### config.mk
export PLATFORM = ihp-sg13g2
export DESIGN_NAME = pc_unit_flat
export DESIGN_NICKNAME = d
export VERILOG_FILES = /design/src/rtl/mips_pkg.sv /design/src/rtl/pc_unit_if.sv /design/src/rtl/branch_target_adder.sv /design/src/rtl/pc_unit.sv /design/src/flat_wrapper.sv
export SDC_FILE = /design/constraint.sdc
export NUM_CORES = 1
export LEC_CHECK = 0
export BUFFER_PORTS_ARGS = -buffer_cell sg13g2_buf_2
export CORE_UTILIZATION = 57
export DETAILED_ROUTE_END_ITERATION = 10
export PLACE_DENSITY = 0.85
export SLEW_MARGIN = 20
export SYNTH_ARGS = -nofsm -noshare
export SYNTH_HDL_FRONTEND = slang
export SYNTH_SLANG_ARGS = --single-unit
### constraint.sdc
create_clock -name clk -period 6.3 [get_ports clk]
set_input_delay 0.315 -clock clk [delete_from_list [all_inputs] [get_ports clk]]
set_output_delay 0.315 -clock clk [all_outputs]
set_load 0.01 [all_outputs]
### src/rtl/mips_pkg.sv
// Shared MIPS fetch definitions: reset PC default, word size, PC-unit state
// encoding and next-PC source selection.
package mips_pkg;

    localparam logic [31:0] RESET_PC_DEFAULT = 32'h0000_0000;
    localparam int unsigned WORD_BYTES       = 4;

    typedef enum logic [1:0] {
        BOOT  = 2'b00,
        RUN   = 2'b01,
        FLUSH = 2'b10
    } pc_state_e;

    typedef enum logic [1:0] {
        SEL_SEQ    = 2'b00,
        SEL_BRANCH = 2'b01,
        SEL_JUMP   = 2'b10,
        SEL_JR     = 2'b11
    } pc_sel_e;

endpackage

### src/rtl/pc_unit_if.sv
// Control/fetch bundle between decode/hazard logic (master) and the PC unit (slave).
interface pc_unit_if;

    logic        stall;
    logic        branch;
    logic        zero;
    logic        jump;
    logic        jr;
    logic [15:0] imm16;
    logic [25:0] jaddr;
    logic [31:0] rs_data;

    logic [31:0] pc;
    logic [31:0] pc_plus4;
    logic        fetch_valid;
    logic        redirect;
    logic        misalign;

    modport master (
        output stall, branch, zero, jump, jr, imm16, jaddr, rs_data,
        input  pc, pc_plus4, fetch_valid, redirect, misalign
    );

    modport slave (
        input  stall, branch, zero, jump, jr, imm16, jaddr, rs_data,
        output pc, pc_plus4, fetch_valid, redirect, misalign
    );

endinterface

### src/rtl/branch_target_adder.sv
// Conditional-branch target: pc_plus4 plus the sign-extended word offset.
module branch_target_adder (
    input  logic [31:0] pc_plus4,
    input  logic [15:0] imm16,
    output logic [31:0] target
);

    assign target = pc_plus4 + {{14{imm16[15]}}, imm16, 2'b00};

endmodule

### src/rtl/pc_unit.sv
// Program counter with BOOT/RUN/FLUSH sequencing and branch/jump/jr redirection.
// Optional jump-register path enabled by defining PC_UNIT_JR_EN.
module pc_unit
    import mips_pkg::*;
#(
    parameter logic [31:0] RESET_PC = RESET_PC_DEFAULT
) (
    input  logic       clk,
    input  logic       reset,
    pc_unit_if.slave   bus
);

    pc_state_e   state_q, state_d;
    pc_sel_e     sel;
    logic [31:0] pc_q, pc_d;
    logic        redirect_q, redirect_d;
    logic [31:0] pc_plus4, branch_target, jump_target, jr_target, target;
    logic        take_jr;

    assign pc_plus4    = pc_q + 32'(WORD_BYTES);
    assign jump_target = {pc_plus4[31:28], bus.jaddr, 2'b00};

    branch_target_adder u_branch_target_adder (
        .pc_plus4 (pc_plus4),
        .imm16    (bus.imm16),
        .target   (branch_target)
    );

`ifdef PC_UNIT_JR_EN
    logic misalign_q;

    assign take_jr   = bus.jr;
    assign jr_target = {bus.rs_data[31:2], 2'b00};
`else
    logic unused_jr;

    assign unused_jr = ^{bus.jr, bus.rs_data};
    assign take_jr   = 1'b0;
    assign jr_target = 32'h0000_0000;
`endif

    // NOTE: every variable gets a default before the if/case so no path leaves it unassigned (no latch).
    always_comb begin
        sel    = SEL_SEQ;
        target = pc_plus4;
        if (take_jr) begin
            sel    = SEL_JR;
            target = jr_target;
        end else if (bus.jump) begin
            sel    = SEL_JUMP;
            target = jump_target;
        end else if (bus.branch && bus.zero) begin
            sel    = SEL_BRANCH;
            target = branch_target;
        end
    end

    always_comb begin
        state_d    = state_q;
        pc_d       = pc_q;
        redirect_d = 1'b0;
        if (!bus.stall) begin
            unique case (state_q)
                BOOT:  state_d = RUN;
                RUN: begin
                    pc_d = target;
                    if (sel != SEL_SEQ) begin
                        redirect_d = 1'b1;
                        state_d    = FLUSH;
                    end
                end
                FLUSH: begin
                    pc_d    = pc_plus4;
                    state_d = RUN;
                end
                default: state_d = BOOT;
            endcase
        end
    end

    // NOTE: state registers use non-blocking assignments so all of them update together on the edge.
    always_ff @(posedge clk or posedge reset) begin
        if (reset) begin
            state_q    <= BOOT;
            pc_q       <= {RESET_PC[31:2], 2'b00};
            redirect_q <= 1'b0;
        end else begin
            state_q    <= state_d;
            pc_q       <= pc_d;
            redirect_q <= redirect_d;
        end
    end

`ifdef PC_UNIT_JR_EN
    // Sticky until reset: records any taken jr whose target had low address bits set.
    always_ff @(posedge clk or posedge reset) begin
        if (reset) begin
            misalign_q <= 1'b0;
        end else if (!bus.stall && state_q == RUN && sel == SEL_JR && bus.rs_data[1:0] != 2'b00) begin
            misalign_q <= 1'b1;
        end
    end

    assign bus.misalign = misalign_q;
`else
    assign bus.misalign = 1'b0;
`endif

    assign bus.pc          = pc_q;
    assign bus.pc_plus4    = pc_plus4;
    assign bus.fetch_valid = (state_q == RUN);
    assign bus.redirect    = redirect_q;

endmodule
### src/flat_wrapper.sv
// flat-port wrapper written by rule: the top's interface ports become plain ports
module pc_unit_flat import mips_pkg::*;
#(
    parameter logic [31:0] RESET_PC = RESET_PC_DEFAULT
)
  (clk, reset, bus_stall, bus_branch, bus_zero, bus_jump, bus_jr, bus_imm16, bus_jaddr, bus_rs_data, bus_pc, bus_pc_plus4, bus_fetch_valid, bus_redirect, bus_misalign);
  pc_unit_if bus_i ();
  input  logic clk;
  input  logic reset;
  input wire logic [$bits(bus_i.stall)-1:0] bus_stall;
  input wire logic [$bits(bus_i.branch)-1:0] bus_branch;
  input wire logic [$bits(bus_i.zero)-1:0] bus_zero;
  input wire logic [$bits(bus_i.jump)-1:0] bus_jump;
  input wire logic [$bits(bus_i.jr)-1:0] bus_jr;
  input wire logic [$bits(bus_i.imm16)-1:0] bus_imm16;
  input wire logic [$bits(bus_i.jaddr)-1:0] bus_jaddr;
  input wire logic [$bits(bus_i.rs_data)-1:0] bus_rs_data;
  output wire logic [$bits(bus_i.pc)-1:0] bus_pc;
  output wire logic [$bits(bus_i.pc_plus4)-1:0] bus_pc_plus4;
  output wire logic [$bits(bus_i.fetch_valid)-1:0] bus_fetch_valid;
  output wire logic [$bits(bus_i.redirect)-1:0] bus_redirect;
  output wire logic [$bits(bus_i.misalign)-1:0] bus_misalign;
  assign bus_i.stall = bus_stall;
  assign bus_i.branch = bus_branch;
  assign bus_i.zero = bus_zero;
  assign bus_i.jump = bus_jump;
  assign bus_i.jr = bus_jr;
  assign bus_i.imm16 = bus_imm16;
  assign bus_i.jaddr = bus_jaddr;
  assign bus_i.rs_data = bus_rs_data;
  assign bus_pc = bus_i.pc;
  assign bus_pc_plus4 = bus_i.pc_plus4;
  assign bus_fetch_valid = bus_i.fetch_valid;
  assign bus_redirect = bus_i.redirect;
  assign bus_misalign = bus_i.misalign;
  pc_unit #(.RESET_PC(RESET_PC)) u_core (.clk(clk), .reset(reset), .bus(bus_i));
endmodule
==> results of run 1 <==
==> report_power, final <==
group / switching (µW) / total, µW / internal (µW)
logic: 486 / 826 / 340
clock network: 55.6 / 111 / 55.6
registers: 81.7 / 478 / 397
==> layout make-up <==
| cell class | instances | area share |
|---|---|---|
| repair buffers | 161 | 0.1540 |
| clock buffers | 9 | 0.01473 |
| multi-input cells | 533 | 0.6185 |
| clock inverters | 7 | 0.004295 |
| flip-flops and latches | 33 | 0.1822 |
| tie cells | 5 | 0.004091 |
| inverters | 36 | 0.02209 |
==> worst max-delay path, delay by kind of cell (launching register included) <==
| family | cells | cell delay, ns |
|---|---|---|
| compound gates | 2 | 0.31 |
| xor+xnor | 2 | 0.39 |
| mux | 1 | 0.20 |
| simple gates | 6 | 1.75 |
| flops | 1 | 0.27 |
==> registers in the layout, summed over array words and instances (netlist names) <==
| name | flops |
|---|---|
| u_core.bus.pc | 30 |
| u_core.state_q | 2 |
| u_core.bus.redirect | 1 |
==> worst paths after layout <==
kind,end,from,slack [ns],cells after the start
min,u_core.bus.pc[2]$_DFFE_PP0P_,bus_jaddr[0],0.29,3
min reg2reg,u_core.bus.pc[31]$_DFFE_PP0P_,u_core.bus.pc[31]$_DFFE_PP0P_,0.32,1
max in group asynchronous,u_core.bus.pc[11]$_DFFE_PP0P_,reset,5.24,5
max,u_core.bus.pc[23]$_DFFE_PP0P_,u_core.bus.pc[8]$_DFFE_PP0P_,3.22,11
min in group asynchronous,u_core.bus.pc[26]$_DFFE_PP0P_,reset,0.33,2
max reg2reg,u_core.bus.pc[23]$_DFFE_PP0P_,u_core.bus.pc[8]$_DFFE_PP0P_,3.22,11
==> per-stage QoR <==
step | utilization | power [µW] | setup slack [ns] | std cells
after floorplan | - | 1084 | 3.908 | 685
after global placement | 0.6264 | 1265 | 3.388 | 768
after detailed placement | 0.6264 | 1295 | 3.316 | 768
after CTS | 0.6385 | 1410 | 3.284 | 784
after global routing | 0.6385 | 1527 | 2.955 | 784
final | 0.6385 | 1416 | 3.225 | 784
==> cells by family (layout without fill, tap and decap cells) <==
logic type,count (synthesis),after routing,synth area share
multiplexers,18,18,0.04272
AND/OR/NAND/NOR,296,296,0.3315
buffers and inverters,114,213,0.1235
other,1,5,0.0008948
AO/OA/AOI/OAI,167,167,0.2090
flip-flops,33,33,0.1993
XOR/XNOR,52,52,0.09305
==> routing by layer <==
| layer | global-route usage | share of wire |
|---|---|---|
| Metal2 | 0.3029 | 0.49 |
| Metal3 | 0.1775 | 0.44 |
| Metal4 | 0.001347 | 0.071 |
| Metal5 | 0 | 0.0011 |
==> cell usage in the layout, fill, tap and decap left out <==
| master | Yosys | routed |
|---|---|---|
| a21o_1 | 10 | 10 |
| mux2_1 | 17 | 17 |
| nor2b_1 | 9 | 9 |
| inv_1 | 36 | 43 |
| xnor2_1 | 39 | 39 |
| mux4_1 | 1 | 1 |
| a21oi_2 | 1 | 1 |
| o21ai_1 | 63 | 63 |
| a22oi_1 | 23 | 23 |
| or3_1 | 7 | 7 |
| buf_4 | 4 | 9 |
| nor4_1 | 18 | 18 |
| and3_1 | 9 | 9 |
| nand3_1 | 16 | 16 |
| and4_1 | 9 | 9 |
| nand2b_1 | 18 | 18 |
| or4_1 | 6 | 6 |
| a221oi_1 | 18 | 18 |
| nor3_1 | 28 | 28 |
| nand4_1 | 16 | 16 |
| buf_1 | 58 | 52 |
| nor2_2 | 2 | 2 |
| nand3b_1 | 4 | 4 |
| a21oi_1 | 52 | 52 |
| and2_1 | 16 | 16 |
| tielo | 1 | 5 |
| buf_2 | 8 | 109 |
| xor2_1 | 13 | 13 |
| dfrbpq_1 | 33 | 33 |
| nor2_1 | 64 | 64 |
| or2_1 | 11 | 11 |
| nor4_2 | 1 | 1 |
| nand2_1 | 62 | 62 |
==> metrics.yaml, run 1 <==
logic_synthesis:
  yosys-top-cells-area: "dfrbpq_1 (20%), o21ai_1 (7.0%), xnor2_1 (7.0%)"
  ys_ff_latch: 33
  ys_top_cells_by_count: "nor2_1 (64), o21ai_1 (63), nand2_1 (62)"
  synth_area_um2: 8112
  syn_avg_cell_area_um2: 11.91
  synth_most_common_cell: "nor2_1"
  yosys.area.top_type: "dfrbpq_1"
  synthCells: 681
  synth_top_area_share: 0.1993
  synth_ff_type: "dfrbpq_1"
  ys_seq_area_frac: 0.1993
  synth.distinct_cells: 35
  yosys_warnings: 1
worst_setup_path:
  crit_required_ns: 6.38
  critPathCaptureType: "flop"
  cp-start-kind: "flop"
  arrival_ns: 3.15
  critPathMaxFanout: 8
  path_class: "reg2reg"
  slowest_stage: "nor4_1"
  slowest_delay_ns: 0.43
  path_cells: "nand4_1 > nor4_1 > xnor2_1 > xnor2_1 > nor4_1 > nand4_1 > nor3_1 > nor3_1 > o21ai_1 > mux2_1 > a221oi_1"
die:
  die_area_um2: 23810
  boundaryPins: 148
  die_h_um: 154.3
  core_um2: 13890
  nWellTaps: 0
  die_w_um: 154.3
  rows: 31
  start_util: 0.5839
clock_network:
  post-cts-setup-buffers: 0
  cts_resized: 0
  cts_tree: "done"
  cts_made_buffers: 9
  clockBufferDepth: 2
  cts_root_buf: "buf_4"
  clkTransAtPathRegs_ns: 0.04
  clk_latency_ns: 0.23
  h-tree-depth: 3
  cts_sinks: 33
  hold_buffers: 0
placement:
  gp_congestion: 0.5166
  dp_hpwl_um: 16700
  port_buffers: 109
  placed_area_um2: 8702
detailed_routing:
  drtAntennaViolNets: 0
  num_vias: 5332
  drtPass1Iterations: 5
  wl_metal3_um: 9118
  metal2_length_um: 10030
  wl_per_cell_um: 26.31
  drt-initial-drc-count: 570
  routed-wl-metal4_um: 1459
  wl_um: 20630
  viasPerCell: 6.801
  drcViolationCount: 0
run:
  cap_violations: 0
sta:
  worst_pin_slew_ns: 0.4482
  relSlewSlack: 0.8212
  fmax_mhz: 325.2
  hold_slack_ns: 0.2943
  final.setup.tns_ns: 0
  setup_viol: 0
  clock_skew_ns: 0.008387
  period_share: 0.4881
  finalHoldViolations: 0
  fin_crit_ns: 3.075
  drv_fanout: 0
  rsz0062_at_grt: "no"
  slew_viol_final: 0
grt:
  grt_overflow: 0
  antenna_found_initial: 0
  grt_start_max_net_pins: 9
  grt_use_total: 0.1167
  first_global_vias: 5113
  grt_pass1_wl_um: 32970
final_layout:
  fin_nets: 860
  fill_cells: 793
  design_area_um2: 8871
  multi_input_area_um2: 5487
  antenna_cells: 0
  area_growth_pct: 9.349
  seqCellArea_um2: 1617
  final_layout_size_suffix_gt1_frac: 0.1556
power_and_ir_drop:
  cellPowerDensity_nw_per_um2: 159.6
  p_leak_uw: 0.3492
  vdd_drop_max_mv: 2.808
min_path:
  hp-class: "in2reg"
status:
  outcome: "finished clean"
Power figures use the tool's default switching activity.
==> run 2, diff against run 1 <==
--- a/config.mk
+++ b/config.mk
@@ -6,9 +6,9 @@
 export NUM_CORES = 1
 export LEC_CHECK = 0
 export BUFFER_PORTS_ARGS = -buffer_cell sg13g2_buf_2
-export CORE_UTILIZATION = 57
+export CORE_UTILIZATION = 56
 export DETAILED_ROUTE_END_ITERATION = 10
-export PLACE_DENSITY = 0.85
+export PLACE_DENSITY = 0.84
 export SLEW_MARGIN = 20
 export SYNTH_ARGS = -nofsm -noshare
 export SYNTH_HDL_FRONTEND = slang
==> constraint.sdc (replaced) <==
create_clock -name clk -period 3.21 [get_ports clk]
set_input_delay 0.1605 -clock clk [delete_from_list [all_inputs] [get_ports clk]]
set_output_delay 0.1605 -clock clk [all_outputs]
set_load 0.01 [all_outputs]
==> run 2 against run 1 <==
Compared with the run above: hold slack got worse by 0.18 ns; cell area rose by 0.51%; highest routed layer unchanged; total power rose by 97%; setup slack got worse by 3.0 ns; cell count rose by 0.51%; via count fell by 0.13%; sequential power rose by 96%; sequential cell count did not move; fmax rose by 4.6%; global-route usage fell by 0.10 points.
==> metrics.yaml, run 2 (same netlist as run 1, synthesis figures left out) <==
die:
  start_util: 0.5769
  rows: 31
  die_h_um: 155.4
  boundaryPins: 148
  die_w_um: 155.4
  nWellTaps: 0
  core_um2: 14060
  die_area_um2: 24140
power_and_ir_drop:
  power.share.combinational: 0.582
  vdd_drop_max_mv: 7.041
  finalPower_uw: 2794
  seqPwrFrac: 0.336
  p_sw_frac: 0.4430
  p_clk_frac: 0.082
  p_int_uw: 1556
  p_leak_uw: 0.3520
  cellPowerDensity_nw_per_um2: 313.4
  p_switching_uw: 1238
sta:
  fmax_mhz: 340.2
  layout_setup_ws_ns: 0.2707
  rsz0062_at_grt: "no"
  worst_pin_slew_ns: 0.4522
  finalHoldViolations: 0
  setup_viol: 0
  final.setup.tns_ns: 0
  fin_crit_ns: 2.939
  relSlewSlack: 0.8196
  slew_viol_final: 0
  period_share: 0.9157
  drv_fanout: 0
  clock_skew_ns: 0.008988
worst_setup_path:
  path_class: "reg2reg"
  cp.buffers_inverters: 0
  critPathMaxFanout: 6
  arrival_ns: 3.04
  slowest_delay_ns: 0.39
  crit_required_ns: 3.31
  slowest_stage: "nand4_1"
  r2r_slack_ns: 0.27
  cp-start-kind: "flop"
  critPathCaptureType: "flop"
  critPathTopFamily: "simple AND/OR/NAND/NOR gates"
  path_cells: "nand4_1 > nor4_1 > xnor2_1 > xnor2_1 > nor4_1 > nand4_1 > nor3_1 > nor2_1 > o21ai_1 > a22oi_1 > mux2_1 > a22oi_1"
detailed_routing:
  drt-initial-drc-count: 549
  wl_metal3_um: 9126
  viasPerCell: 6.758
  wl_um: 20930
  metal2_length_um: 10290
  wl_per_cell_um: 26.56
  routed-wl-metal4_um: 1490
  drtPass1Iterations: 5
  num_vias: 5325
  drcViolationCount: 0
  drtAntennaViolNets: 0
  routed.top_layer: "Metal5"
placement:
  gp_congestion: 0.5328
  place_worst_setup_slack_ns: 0.3123
  dp_hpwl_um: 16780
  placed_area_um2: 8709
  port_buffers: 109
  dp.cells: 769
clock_network:
  hold_buffers: 0
  h-tree-depth: 3
  cts_root_buf: "buf_4"
  cts_made_buffers: 9
  clk_latency_ns: 0.23
  clkTransAtPathRegs_ns: 0.05
  cts_sinks: 33
  cts_tree: "done"
  clockBufferDepth: 2
min_path:
  hp-class: "in2reg"
grt:
  grt_overflow: 0
  grt_start_max_net_pins: 9
  grt_pass1_wl_um: 32850
  antenna_found_initial: 0
  first_global_vias: 5034
  grt_use_total: 0.1157
final_layout:
  area_growth_pct: 9.908
  final_layout_size_suffix_gt1_frac: 0.1586
  antenna_cells: 0
  largest_reg_flops: 30
  final_cells: 788
  final_common_cell: "buf_2"
  final_cell_mix: "buf_2 (110), nor2_1 (64), o21ai_1 (63), nand2_1 (62), buf_1 (54)"
  fill_cells: 813
  design_area_um2: 8916
  fin_nets: 864
run:
  cap_violations: 0
status:
  outcome: "finished clean"
[run 2: cell types whose count changed in the layout (fill, tap and decap cells not counted), sizes merged]
cell,previous run,this run
buf,170,174
[run 2: power groups by stage]
stage	Combinational [µW]	Sequential (µW)	Clock, µW
2_1_floorplan	1240	892	0
5_1_grt	1800	957	247
6_report	1630	938	230
3_5_place_dp	1600	940	0
4_1_cts	1610	934	231
3_3_place_gp	1550	931	0
[run 2: per-stage QoR]
step / hold WS, ns / utilization
after global routing: 0.1068 / 0.6341
after detailed placement: 0.2880 / 0.6194
final: 0.1191 / 0.6341
after global placement: 0.2884 / 0.6194
after CTS: 0.1050 / 0.6314
after floorplan: 0.2920 / -
[run 2: layout make-up]
| type | instances | area [µm²] | area share |
|---|---|---|---|
| repair buffers | 165 | 1404 | 0.1575 |
| clock buffers | 9 | 130.6 | 0.01465 |
| tie cells | 5 | 36.29 | 0.004070 |
| flip-flops and latches | 33 | 1617 | 0.1813 |
| inverters | 36 | 196.0 | 0.02198 |
| clock inverters | 7 | 38.10 | 0.004274 |
| multi-input cells | 533 | 5494 | 0.6162 |
[run 2: path summary, 6_finish.rpt]
check / startpoint / endpoint / cells past startpoint
max: u_core.bus.pc[7]$_DFFE_PP0P_ / u_core.bus.pc[22]$_DFFE_PP0P_ / 12
min in group asynchronous: reset / u_core.bus.pc[27]$_DFFE_PP0P_ / 2
max reg2reg: u_core.bus.pc[7]$_DFFE_PP0P_ / u_core.bus.pc[22]$_DFFE_PP0P_ / 12
min: bus_stall / u_core.state_q[0]$_DFFE_PP0P_ / 2
max in group asynchronous: reset / u_core.bus.pc[13]$_DFFE_PP0P_ / 4
min reg2reg: u_core.bus.pc[31]$_DFFE_PP0P_ / u_core.bus.pc[31]$_DFFE_PP0P_ / 1
[run 2: what timing repair did]
item                       4_1_cts  5_1_grt
setup buffers                    0        3
setup endpoints to repair        0        7
resized for setup                0        1
[run 2: worst reg2reg max path, stage by stage, from the launching register on]
cell	delay (ns)
dfrbpq_1	0.26
nand4_1	0.39
nor4_1	0.33
xnor2_1	0.24
xnor2_1	0.10
nor4_1	0.27
nand4_1	0.21
nor3_1	0.32
nor2_1	0.21
o21ai_1	0.14
a22oi_1	0.11
mux2_1	0.16
a22oi_1	0.08
[run 2: routing by layer]
metal,track usage,vias up
Metal5,0,-
Metal4,0.003595,4
Metal3,0.1718,300
Metal2,0.3026,2418
Metal1,-,2603
